==> src/rtl/adaptive_threshold_sequencer_pkg.sv <==
// Shared types and defaults for the adaptive threshold sequencer.
// ADAPTIVE_SEQ_WATCHDOG_EN adds the ERROR state to the encoding.
package adaptive_threshold_pkg;

    localparam int DATA_BITS           = 8;
    localparam int DEFAULT_WIDTH_BITS  = 8;
    localparam int DEFAULT_HEIGHT_BITS = 8;

`ifdef ADAPTIVE_SEQ_WATCHDOG_EN
    typedef enum logic [2:0] {
        IDLE    = 3'd0,
        BOX_RUN = 3'd1,
        THR_RUN = 3'd2,
        DONE    = 3'd3,
        ERROR   = 3'd4
    } seqState_t;
`else
    typedef enum logic [1:0] {
        IDLE    = 2'd0,
        BOX_RUN = 2'd1,
        THR_RUN = 2'd2,
        DONE    = 2'd3
    } seqState_t;
`endif

endpackage

==> src/rtl/adaptive_threshold_sequencer_if.sv <==
// Host read port of the sequencer; signal names are from the sequencer's side.
interface adaptive_threshold_sequencer_if #(
    parameter int WIDTH_BITS  = adaptive_threshold_pkg::DEFAULT_WIDTH_BITS,
    parameter int HEIGHT_BITS = adaptive_threshold_pkg::DEFAULT_HEIGHT_BITS
);
    import adaptive_threshold_pkg::*;

    logic                   iHostRdReq;
    logic [WIDTH_BITS-1:0]  iHostRdcol;
    logic [HEIGHT_BITS-1:0] iHostRdrow;
    logic                   oHostRdGrant;
    logic                   oHostRdValid;
    logic [DATA_BITS-1:0]   oHostRdData;

    modport master (
        output iHostRdReq, iHostRdcol, iHostRdrow,
        input  oHostRdGrant, oHostRdValid, oHostRdData
    );

    modport slave (
        input  iHostRdReq, iHostRdcol, iHostRdrow,
        output oHostRdGrant, oHostRdValid, oHostRdData
    );

endinterface

==> src/rtl/adaptive_threshold_sequencer_middle_ram_read_arbiter.sv <==
// Middle-RAM read port mux: threshold stage owns the port during THR_RUN,
// otherwise the host is granted combinationally and gets data one cycle later.
module middle_ram_read_arbiter
    import adaptive_threshold_pkg::*;
#(
    parameter int WIDTH_BITS  = DEFAULT_WIDTH_BITS,
    parameter int HEIGHT_BITS = DEFAULT_HEIGHT_BITS
) (
    input  logic                   clock,
    input  logic                   reset,
    input  logic                   thrPhase,
    input  logic [WIDTH_BITS-1:0]  thrCol,
    input  logic [HEIGHT_BITS-1:0] thrRow,
    input  logic                   hostReq,
    input  logic [WIDTH_BITS-1:0]  hostCol,
    input  logic [HEIGHT_BITS-1:0] hostRow,
    output logic                   hostGrant,
    output logic                   hostValid,
    output logic [DATA_BITS-1:0]   hostData,
    output logic [WIDTH_BITS-1:0]  ramCol,
    output logic [HEIGHT_BITS-1:0] ramRow,
    input  logic [DATA_BITS-1:0]   ramData
);

    logic validQ;

    assign hostGrant = hostReq && !thrPhase;
    assign ramCol    = thrPhase ? thrCol : hostCol;
    assign ramRow    = thrPhase ? thrRow : hostRow;

    // Valid tracks the grant regardless of the next phase, so a grant on the
    // last pre-threshold cycle still returns its data.
    always_ff @(posedge clock) begin
        if (reset) begin
            validQ <= 1'b0;
        end else begin
            validQ <= hostGrant;
        end
    end

    assign hostValid = validQ;
    assign hostData  = validQ ? ramData : '0;

endmodule

==> src/rtl/adaptive_threshold_sequencer.sv <==
// Sequences box filter then threshold stage and arbitrates the middle-RAM read port.
// Optional per-phase watchdog with ERROR state: define ADAPTIVE_SEQ_WATCHDOG_EN.
//
// state   | meaning
// IDLE    | waiting for iStart, box filter held in reset
// BOX_RUN | box filter running, waiting for iBoxFinished
// THR_RUN | threshold stage owns the RAM port, waiting for iThrFinished
// DONE    | pass complete, iStart begins a new pass
// ERROR   | phase watchdog expired (watchdog build only), iStart retries
module adaptive_threshold_sequencer
    import adaptive_threshold_pkg::*;
#(
    parameter int WIDTH_BITS     = DEFAULT_WIDTH_BITS,
    parameter int HEIGHT_BITS    = DEFAULT_HEIGHT_BITS,
    parameter int TIMEOUT_CYCLES = 262144
) (
    input  logic                   clock,
    input  logic                   reset,
    input  logic                   iStart,
    output logic                   oBusy,
    output logic                   oDone,
    output logic                   oBoxNotReset,
    input  logic                   iBoxFinished,
    output logic                   oThrStart,
    input  logic                   iThrFinished,
    input  logic [WIDTH_BITS-1:0]  iThrRdcol,
    input  logic [HEIGHT_BITS-1:0] iThrRdrow,
    adaptive_threshold_sequencer_if.slave hostRd,
    output logic [WIDTH_BITS-1:0]  oRamRdcol,
    output logic [HEIGHT_BITS-1:0] oRamRdrow,
    input  logic [DATA_BITS-1:0]   iRamRddata
);

    seqState_t state;
    seqState_t stateNext;
    logic      firstCycle;
    logic      boxNotResetQ;
    logic      phaseTimeout;

    always_ff @(posedge clock) begin
        if (reset) begin
            state        <= IDLE;
            firstCycle   <= 1'b0;
            boxNotResetQ <= 1'b0;
        end else begin
            state        <= stateNext;
            firstCycle   <= (stateNext != state);
            boxNotResetQ <= (stateNext == BOX_RUN);
        end
    end

    always_comb begin
        stateNext = state;
        case (state)
            IDLE, DONE: begin
                if (iStart) stateNext = BOX_RUN;
            end
            BOX_RUN: begin
                // The finished flag may be stale from the previous pass on entry.
                if (iBoxFinished && !firstCycle) stateNext = THR_RUN;
`ifdef ADAPTIVE_SEQ_WATCHDOG_EN
                else if (phaseTimeout) stateNext = ERROR;
`endif
            end
            THR_RUN: begin
                if (iThrFinished) stateNext = DONE;
`ifdef ADAPTIVE_SEQ_WATCHDOG_EN
                else if (phaseTimeout) stateNext = ERROR;
`endif
            end
`ifdef ADAPTIVE_SEQ_WATCHDOG_EN
            ERROR: begin
                if (iStart) stateNext = BOX_RUN;
            end
`endif
            default: stateNext = IDLE;
        endcase
    end

    assign oBusy        = (state == BOX_RUN) || (state == THR_RUN);
    assign oDone        = (state == DONE);
    assign oThrStart    = (state == THR_RUN) && firstCycle;
    assign oBoxNotReset = boxNotResetQ;

`ifdef ADAPTIVE_SEQ_WATCHDOG_EN
    localparam int COUNT_BITS = $clog2(TIMEOUT_CYCLES + 1);
    localparam logic [COUNT_BITS-1:0] LAST_COUNT = COUNT_BITS'(TIMEOUT_CYCLES - 1);

    logic [COUNT_BITS-1:0] phaseCount;

    always_ff @(posedge clock) begin
        if (reset) begin
            phaseCount <= '0;
        end else if (stateNext != state) begin
            phaseCount <= '0;
        end else if (oBusy) begin
            phaseCount <= phaseCount + 1'b1;
        end
    end

    assign phaseTimeout = oBusy && (phaseCount == LAST_COUNT);
`else
    assign phaseTimeout = 1'b0;
`endif

    middle_ram_read_arbiter #(
        .WIDTH_BITS  (WIDTH_BITS),
        .HEIGHT_BITS (HEIGHT_BITS)
    ) uArbiter (
        .clock     (clock),
        .reset     (reset),
        .thrPhase  (state == THR_RUN),
        .thrCol    (iThrRdcol),
        .thrRow    (iThrRdrow),
        .hostReq   (hostRd.iHostRdReq),
        .hostCol   (hostRd.iHostRdcol),
        .hostRow   (hostRd.iHostRdrow),
        .hostGrant (hostRd.oHostRdGrant),
        .hostValid (hostRd.oHostRdValid),
        .hostData  (hostRd.oHostRdData),
        .ramCol    (oRamRdcol),
        .ramRow    (oRamRdrow),
        .ramData   (iRamRddata)
    );

endmodule

==> src/flat_wrapper.sv <==
// flat-port wrapper written by rule: the top's interface ports become plain ports
module adaptive_threshold_sequencer_flat import adaptive_threshold_pkg::*;
#(
    parameter int WIDTH_BITS     = DEFAULT_WIDTH_BITS,
    parameter int HEIGHT_BITS    = DEFAULT_HEIGHT_BITS,
    parameter int TIMEOUT_CYCLES = 262144
)
  (clock, reset, iStart, oBusy, oDone, oBoxNotReset, iBoxFinished, oThrStart, iThrFinished, iThrRdcol, iThrRdrow, oRamRdcol, oRamRdrow, iRamRddata, hostRd_iHostRdReq, hostRd_iHostRdcol, hostRd_iHostRdrow, hostRd_oHostRdGrant, hostRd_oHostRdValid, hostRd_oHostRdData);
  adaptive_threshold_sequencer_if #(.WIDTH_BITS(WIDTH_BITS), .HEIGHT_BITS(HEIGHT_BITS)) hostRd_i ();
  input  logic clock;
  input  logic reset;
  input  logic iStart;
  output logic oBusy;
  output logic oDone;
  output logic oBoxNotReset;
  input  logic iBoxFinished;
  output logic oThrStart;
  input  logic iThrFinished;
  input  logic [WIDTH_BITS-1:0] iThrRdcol;
  input  logic [HEIGHT_BITS-1:0] iThrRdrow;
  output logic [WIDTH_BITS-1:0] oRamRdcol;
  output logic [HEIGHT_BITS-1:0] oRamRdrow;
  input  logic [DATA_BITS-1:0] iRamRddata;
  input wire logic [$bits(hostRd_i.iHostRdReq)-1:0] hostRd_iHostRdReq;
  input wire logic [$bits(hostRd_i.iHostRdcol)-1:0] hostRd_iHostRdcol;
  input wire logic [$bits(hostRd_i.iHostRdrow)-1:0] hostRd_iHostRdrow;
  output wire logic [$bits(hostRd_i.oHostRdGrant)-1:0] hostRd_oHostRdGrant;
  output wire logic [$bits(hostRd_i.oHostRdValid)-1:0] hostRd_oHostRdValid;
  output wire logic [$bits(hostRd_i.oHostRdData)-1:0] hostRd_oHostRdData;
  assign hostRd_i.iHostRdReq = hostRd_iHostRdReq;
  assign hostRd_i.iHostRdcol = hostRd_iHostRdcol;
  assign hostRd_i.iHostRdrow = hostRd_iHostRdrow;
  assign hostRd_oHostRdGrant = hostRd_i.oHostRdGrant;
  assign hostRd_oHostRdValid = hostRd_i.oHostRdValid;
  assign hostRd_oHostRdData = hostRd_i.oHostRdData;
  adaptive_threshold_sequencer #(.WIDTH_BITS(WIDTH_BITS), .HEIGHT_BITS(HEIGHT_BITS), .TIMEOUT_CYCLES(TIMEOUT_CYCLES)) u_core (.clock(clock), .reset(reset), .iStart(iStart), .oBusy(oBusy), .oDone(oDone), .oBoxNotReset(oBoxNotReset), .iBoxFinished(iBoxFinished), .oThrStart(oThrStart), .iThrFinished(iThrFinished), .iThrRdcol(iThrRdcol), .iThrRdrow(iThrRdrow), .hostRd(hostRd_i), .oRamRdcol(oRamRdcol), .oRamRdrow(oRamRdrow), .iRamRddata(iRamRddata));
endmodule
==> config.mk <==
export PLATFORM = ihp-sg13g2
export DESIGN_NAME = adaptive_threshold_sequencer_flat
export DESIGN_NICKNAME = d
export VERILOG_FILES = /design/src/rtl/adaptive_threshold_sequencer_pkg.sv /design/src/rtl/adaptive_threshold_sequencer_if.sv /design/src/rtl/adaptive_threshold_sequencer_middle_ram_read_arbiter.sv /design/src/rtl/adaptive_threshold_sequencer.sv /design/src/flat_wrapper.sv
export SDC_FILE = /design/constraint.sdc
export NUM_CORES = 1
export LEC_CHECK = 0
export ABC_AREA = 1
export BUFFER_PORTS_ARGS = -buffer_cell sg13g2_buf_4
export CAP_MARGIN = 0
export CORE_AREA = 18 18 81 84
export CTS_CLUSTER_SIZE = 6
export DETAILED_ROUTE_END_ITERATION = 12
export DIE_AREA = 0 0 99 102
export PLACE_DENSITY = 0.56
export SLEW_MARGIN = 20
export SYNTH_ARGS = -nofsm -noshare
export SYNTH_HDL_FRONTEND = slang
export SYNTH_SLANG_ARGS = --single-unit
==> constraint.sdc <==
create_clock -name clock -period 1.9 [get_ports clock]
set_clock_uncertainty 0.1 [all_clocks]
set_input_delay 0.095 -clock clock [delete_from_list [all_inputs] [get_ports clock]]
set_output_delay 0.095 -clock clock [all_outputs]
set_load 0.02 [all_outputs]
==> results of run 1 <==
==> power breakdown <==
part / switching (mW) / internal (mW)
clock: 0.0266 / 0.0325
combinational: 0.0734 / 0.116
sequential: 0.00449 / 0.155
total: 0.104 / 0.304
==> state kept, by name, summed over array words and instances (netlist names) <==
signal	cells
u_core.firstCycle	1
u_core.oBoxNotReset	1
u_core.state	2
u_core.uArbiter.hostValid	1
==> critical path, stage by stage (launching register included) <==
cell,delay [ns]
dfrbpq_1,0.22
inv_4,0.04
nor2_2,0.09
buf_1,0.23
mux2_2,0.24
buf_4,0.09
==> layout by cell type (no fill, tap or decap) <==
cell           instances
buf_4                 75
inv_1                 17
nand2_1               17
mux2_2                 9
mux2_1                 7
nor2_1                 5
dfrbpq_1               5
tiehi                  5
nor2b_1                3
buf_2                  3
buf_1                  3
inv_4                  1
nor2_2                 1
nand2b_1               1
nand3_1                1
o21ai_1                1
nor3_1                 1
a21oi_1                1
dlygate4sd3_1          1
==> metal layers <==
layer	part of all wire, %	vias to the layer above	global-route usage, %
Metal5	0	-	0
Metal4	0	0	0
Metal3	44	0	8.40
Metal2	56	260	13.0
Metal1	-	385	-
==> final timing paths <==
kind / start / endpoint / slack (ns) / cells past startpoint
worst max-delay path: u_core.state[1] / oRamRdcol[3] / 0.64 / 5
worst min-delay path: hostRd_iHostRdReq / u_core.uArbiter.hostValid / 0.04 / 3
worst max register to register: u_core.state[0] / u_core.firstCycle / 1.01 / 7
worst min register to register: u_core.state[0] / u_core.uArbiter.hostValid / 0.32 / 2
==> area by class of cell <==
cell class                      instances  area (um^2)
Clock buffer                            3         27.2
Inverter                               17         98.0
Timing Repair Buffer                   79         1130
Multi-Input combinational cell         47          550
Sequential cell                         5          245
Fill cell                             240         1920
Tie cell                                5         36.3
Clock inverter                          1         5.44
==> stage by stage <==
step	cell area [um^2]	total power [mW]	worst slack (ns)
final	2090	0.409	0.644
after global placement	2040	0.350	0.816
after global routing	2090	0.431	0.546
after floorplan	998	0.246	1.03
after CTS	2090	0.413	0.615
after detailed placement	2040	0.352	0.785
==> kinds of logic after synthesis <==
group                  count (synthesis)  synth area share [%]
AO/OA/AOI/OAI                          2                  1.87
buffers and inverters                 19                  17.2
flip-flops                             5                  25.3
multiplexers                          16                  31.6
other                                  1                 0.749
AND/OR/NAND/NOR                       29                  23.2
==> impl_metrics.ini, run 1 <==
[sta]
setup_viol = 0
min_period_over_period_pct = 66.1
finalCriticalPeriod_ns = 1.26
grt_setup_unrepaired = no
tns_ns = 0
max_freq_mhz = 796
fanout_violations = 0
worstMarginPinSlew_ns = 0.221
slew_headroom_pct = 91.2
drv_slew = 0
final-hold-violation-count = 0
fin_hold_ws_ns = 0.0350

[floorplanning]
dieArea_um2 = 10100
core_um2 = 4010
rows = 17
start_util_pct = 24.2
die_x_um = 99
tapCellCount = 0
io_pins = 76
die_y_um = 102

[synth]
ys_ff_latch = 5
yosys-top-cells-area = dfrbpq_1 (25%), mux2_2 (19%), mux2_1 (13%)
yosys.area.top_type = dfrbpq_1
ys_types = 17
synth.yosys.seq_area_share_pct = 25.3
synth.most_common_cell = nand2_1
synth_common_cells = nand2_1 (17), inv_1 (16), mux2_2 (9)
synth_top_flop_cell = dfrbpq_1
avgSynthCellArea_um2 = 13.5
netlist_area_um2 = 969
yosys_warnings = 1
syn_inst = 72
synth_top_area_share_pct = 25.3

[global_route]
antenna_found_initial = 0
grt_pass1_wl_mm = 5.59
grt_overflow_total = 0
grt_max_degree = 9
grt_pass1_vias = 739
grt_usage_pct = 5.25

[placement]
port-buffer-count = 75
gp_congestion = 0.534
place_inst = 152
place_hpwl_mm = 3.51

[power_and_ir_drop]
power.density_nw_per_um2 = 196
power_leakage_nw = 140
max-vdd-ir-drop_v = 0.00195

[detailed_routing]
vias_per_cell = 4.11
drt-initial-drc-count = 19
wl_metal4_um = 0
wl_metal2_mm = 2.07
wirelength_mm = 3.72
firstDrtPassIters = 3
wl_metal3_mm = 1.65
drc = 0
ant_nets = 0
vias = 645
wl_per_cell_um = 23.7

[critical_path]
critPathLaunchType = register
path_max_fanout = 8
end_kind = primary output
critPathKind = reg -> out
worstPathArrival_ns = 1.06
worstPathRequired_ns = 1.70

[finish]
fin_nets = 204
instances_no_fill = 157
area_growth_syn_to_layout_pct = 116
drive_gt1_share_pct = 56.7
n_antenna_cell = 0
final_core_util_pct = 52.1

[clock_network]
insertion_delay_ns = 0.14
postCtsSetupBuffers = 0
cts_htree_levels = 1
cts-root-buf = buf_2
clockBufferDepth = 2
post_cts_resized = 0
holdBufCountCts = 1
path_clk_slew_ns = 0.04
clock_sinks = 5
cts_tree = built
numCtsBuffers = 3

[run]
max_cap_viol_count = 0

[hold_path]
hp-class = in -> reg

[status]
outcome = completed
Power figures use the tool's default switching activity.
==> inputs of run 2 (changes only) <==
- ABC_AREA: 1 -> 0
- PLACE_DENSITY: 0.56 -> 0.57
- clock period: 1.9 -> 1.2 ns (I/O delays scaled with it)
==> impl_metrics.ini, run 2 <==
[status]
outcome = completed

[global_route]
antenna_found_initial = 0
grt_pass1_wl_mm = 5.21
grt_usage_pct = 4.99
grt_max_degree = 9
grt_pass1_vias = 697
grt_overflow_total = 0

[synth]
netlist_area_um2 = 991
ys_ff_latch = 5
synth_top_flop_cell = dfrbpq_1
avgSynthCellArea_um2 = 17.4
yosys.area.top_type = dfrbpq_1
yosys_warnings = 1
synth_top_area_share_pct = 24.7
synth_common_cells = and2_1 (10), mux2_1 (9), mux2_2 (8)
synth.yosys.seq_area_share_pct = 24.7
synth.most_common_cell = and2_1
ys_types = 20
yosys-top-cells-area = dfrbpq_1 (25%), mux2_1 (16%), mux2_2 (16%)
syn_inst = 57

[detailed_routing]
drt-initial-drc-count = 32
wl_per_cell_um = 25.5
vias_per_cell = 4.40
firstDrtPassIters = 2
wl_metal4_um = 10
wl_metal3_mm = 1.78
wirelength_mm = 3.63
vias = 625
wl_metal2_mm = 1.84
ant_nets = 0
drc = 0

[critical_path]
max_stage_delay_ns = 0.24
critPathKind = reg -> out
cp_slowest_cell = dfrbpq_1
worstPathArrival_ns = 0.93
worstPathRequired_ns = 1.04
cp_num_buf_inv = 2
end_kind = primary output
path_max_fanout = 8
cp_cell_sequence = nand2b_2 -> buf_2 -> mux2_1 -> buf_4
critPathTopFamily = buffers and inverters
r2r_slack_ns = 0.24
critPathLaunchType = register

[clock_network]
clockBufferDepth = 2
cts_tree = built
cts-root-buf = buf_2
postCtsSetupBuffers = 0
path_clk_slew_ns = 0.04
numCtsBuffers = 3
cts_htree_levels = 1
insertion_delay_ns = 0.14
clock_sinks = 5

[power_and_ir_drop]
max-vdd-ir-drop_v = 0.00174
comb_power_share_pct = 47.0
clock_power_share_pct = 14.3
internal_power_mw = 0.483
power.density_nw_per_um2 = 311
pwr-share-seq_pct = 38.7
power_switching_share_pct = 24.5
power_leakage_nw = 147
p_switching_mw = 0.157

[sta]
final-hold-violation-count = 0
grt_setup_unrepaired = no
min_period_over_period_pct = 90.5
fanout_violations = 0
finalCriticalPeriod_ns = 1.09
worstMarginPinSlew_ns = 0.218
drv_slew = 0
tns_ns = 0
max_freq_mhz = 921
setup_viol = 0
slew_headroom_pct = 91.3
fin_hold_ws_ns = 0.0177

[placement]
place_hpwl_mm = 3.38
port-buffer-count = 75
gp_congestion = 0.594

[finish]
n_antenna_cell = 0
fin_nets = 189
regMostFlops = u_core.state
seq_area_um2 = 245
drive_gt1_share_pct = 62.7
final_cell_mix = buf_4 (75), and2_1 (10), mux2_1 (9)
largest_reg_flops = 2
nFillCells = 225
mostFrequentLayoutCell = buf_4
area_growth_syn_to_layout_pct = 108
multiInputGateArea_um2 = 584

[floorplanning]
start_util_pct = 24.7
io_pins = 76
core_um2 = 4010
die_x_um = 99
tapCellCount = 0
rows = 17
dieArea_um2 = 10100
die_y_um = 102

[hold_path]
hp-class = in -> reg

[run]
max_cap_viol_count = 0
-- run 2: worst register-to-register path: cells and delay by family (launching register included) --
| family | cells | stage delay (ns) |
|---|---|---|
| AO/OA/AOI/OAI | 2 | 0.17 |
| AND/OR/NAND/NOR | 1 | 0.23 |
| flip-flops | 1 | 0.18 |
| buffers and inverters | 1 | 0.16 |
-- run 2: worst paths after layout --
check                                      from         endpoint  cells after the start
worst min register to register  u_core.state[1]  u_core.state[0]                      2
worst min-delay path               iThrFinished  u_core.state[0]                      3
worst max register to register  u_core.state[0]  u_core.state[0]                      4
worst max-delay path            u_core.state[1]     oRamRdrow[4]                      4
-- run 2: metrics by stage --
stage | std cells | setup WS [ns] | instance area (um^2) | utilization, % | power [mW]
floorplan | 61 | 0.272 | 1020 | - | 0.403
global placement | 137 | 0.240 | 2010 | 50.1 | 0.548
detailed placement | 137 | 0.213 | 2010 | 50.1 | 0.550
CTS | 142 | 0.0413 | 2060 | 51.3 | 0.648
global route | 142 | 0.00838 | 2060 | 51.4 | 0.674
finish | 142 | 0.114 | 2060 | 51.4 | 0.640
-- run 2: final cells by class --
cell class	instances	area share, %
inverter	3	0.793
sequential	5	11.9
clock buffer	3	1.32
tie	5	1.76
clock inverter	1	0.264
multi-input combinational	44	28.4
timing repair buffer	81	55.6
-- run 2: kinds of logic after synthesis --
kind of cell | synth area share [%]
buffers and inverters | 15.6
AND/OR/NAND/NOR | 18.1
AO/OA/AOI/OAI | 6.78
multiplexers | 32.6
XOR/XNOR | 1.47
other | 0.733
flip-flops | 24.7
-- run 2: timing repair --
action	in CTS	in global routing
hold buffers	1	0
gates resized for setup	0	1
endpoints found under the setup margin	0	7
endpoints found under the hold margin	5	0
-- run 2: power groups by stage --
stage | Combinational [mW] | Clock [mW] | Sequential, mW
global placement | 0.298 | 0 | 0.249
finish | 0.301 | 0.0915 | 0.247
global route | 0.319 | 0.107 | 0.248
detailed placement | 0.301 | 0 | 0.250
CTS | 0.304 | 0.0974 | 0.247
floorplan | 0.150 | 0 | 0.254
-- run 2: layer usage --
metal	GRT usage [%]	share of wire, %
Metal2	11.9	51
Metal4	0	0.28
Metal3	8.36	49
Metal5	0	0
==> inputs of run 3 (changes only) <==
- ABC_AREA: 0 -> 1
- PLACE_DENSITY: 0.57 -> 0.56
==> impl_metrics.ini, run 3 (same netlist as run 1, synthesis figures left out) <==
[power_and_ir_drop]
pwr-share-seq_pct = 38.8
max-vdd-ir-drop_v = 0.00416
internal_power_mw = 0.488
clock_power_share_pct = 14.4
power_leakage_nw = 138
power_switching_share_pct = 25.2
power.density_nw_per_um2 = 305
p_switching_mw = 0.165
comb_power_share_pct = 46.8
total_power_mw = 0.653

[finish]
multiInputGateArea_um2 = 550
final_core_util_pct = 53.4
largest_reg_flops = 2
seq_area_um2 = 245
design_area_um2 = 2140
mostFrequentLayoutCell = buf_4
regMostFlops = u_core.state
final_cell_mix = buf_4 (77), inv_1 (17), nand2_1 (17)
area_growth_syn_to_layout_pct = 121
drive_gt1_share_pct = 56.5
fin_nets = 208
instances_no_fill = 161
nFillCells = 238
n_antenna_cell = 0

[critical_path]
worstPathRequired_ns = 1.04
r2r_end = u_core.firstCycle
critPathTopFamily = buffers and inverters
crit_top_cell = buf_4
path_max_fanout = 8
cp_num_cells = 5
cp_slowest_cell = dfrbpq_1
max_stage_delay_ns = 0.22
critPathLaunch = u_core.state[1]
crit-reg2reg-launch = u_core.state[0]
crit_path_end = oRamRdcol[7]
reg2regPathDepth = 7
critPathKind = reg -> out
critPathLaunchType = register
cp_cell_sequence = inv_4 -> nor2_2 -> buf_4 -> mux2_2 -> buf_4
cp_num_buf_inv = 3
end_kind = primary output
r2r_slack_ns = 0.32
worstPathArrival_ns = 0.95

[sta]
fanout_violations = 0
finalCriticalPeriod_ns = 1.11
worstMarginPinSlew_ns = 0.133
setup_slack_ns = 0.0887
min_period_over_period_pct = 92.6
grt_setup_unrepaired = no
slew_headroom_pct = 94.7
setup_viol = 0
drv_slew = 0
fin_hold_ws_ns = 0.0982
tns_ns = 0
final-hold-violation-count = 0
max_freq_mhz = 900

[placement]
pre_cts_ws_ns = 0.194
place_inst = 152
post_dp_cell_area_um2 = 2050
gp_congestion = 0.528
place_hpwl_mm = 3.40
port-buffer-count = 75

[detailed_routing]
drc = 0
wl_per_cell_um = 22.5
wl_metal4_um = 2
wirelength_mm = 3.63
wl_metal2_mm = 2.00
vias_per_cell = 4.09
vias = 658
firstDrtPassIters = 4
drt-initial-drc-count = 22
wl_metal3_mm = 1.63
ant_nets = 0

[global_route]
antenna_found_initial = 0
grt_overflow_total = 0
grt_max_degree = 9
grt_usage_pct = 4.95
grt_pass1_vias = 727
grt_pass1_wl_mm = 5.35

[clock_network]
numCtsBuffers = 3
cts-root-buf = buf_2
clock_sinks = 5
insertion_delay_ns = 0.14
path_clk_slew_ns = 0.04
cts_htree_levels = 1
clockBufferDepth = 2
cts_tree = built

[floorplanning]
core_um2 = 4010
tapCellCount = 0
die_y_um = 102
dieArea_um2 = 10100
io_pins = 76
start_util_pct = 24.2
die_x_um = 99
rows = 17

[status]
outcome = completed

[run]
max_cap_viol_count = 0

[hold_path]
worstHoldPathCells = 5
hp-class = in -> reg
## run 3: cell count changes in the layout (fill, tap and decap cells not counted), sizes merged, moves of 4 or more
cell   before  now
nand2       1   17
inv         4   18
and2       10    0
nor2        1    6
a21oi       5    1
## run 3: final cells by class
class / instances / area share [%]
repair buffers: 83 / 55.1
multi-input cells: 47 / 25.7
flip-flops and latches: 5 / 11.4
inverters: 17 / 4.58
tie cells: 5 / 1.69
clock buffers: 3 / 1.27
clock inverters: 1 / 0.254
## run 3: how the worst min path moves through the flow
| stage | startpoint | end | slack [ns] |
|---|---|---|---|
| floorplan | reset | u_core.state[1] | 0.02 |
| global placement | reset | u_core.state[1] | 0.10 |
| detailed placement | reset | u_core.state[1] | 0.10 |
| CTS | iThrFinished | u_core.state[0] | 0.1 |
| global route | iThrFinished | u_core.state[0] | 0.11 |
| finish | iThrFinished | u_core.state[0] | 0.1 |
## run 3: power by group through the flow
| stage | clock [mW] | sequential (mW) | combinational [mW] |
|---|---|---|---|
| 5_1_grt | 0.107 | 0.255 | 0.328 |
| 3_5_place_dp | 0 | 0.256 | 0.302 |
| 4_1_cts | 0.0987 | 0.254 | 0.307 |
| 2_1_floorplan | 0 | 0.259 | 0.131 |
| 6_report | 0.0942 | 0.253 | 0.305 |
| 3_3_place_gp | 0 | 0.256 | 0.301 |
## run 3: worst reg2reg max path, delay by kind of cell (launching register included)
kind                   cells  stage delay [ns]
buffers and inverters      1             0.07
AND/OR/NAND/NOR            6             0.37
flip-flops                 1             0.22
## run 3: timing repair
item	in CTS	in global routing
hold buffers	2	0
setup endpoints to repair	0	14
endpoints found under the hold margin	2	0
resized for setup	0	1
setup buffers	0	3
## run 3: routing by layer
metal,vias up,GRT usage (%),share of wire [%]
Metal1,394,-,-
Metal2,262,12.0,55
Metal3,2,8.18,45
Metal4,0,0,0.055
Metal5,-,0,0
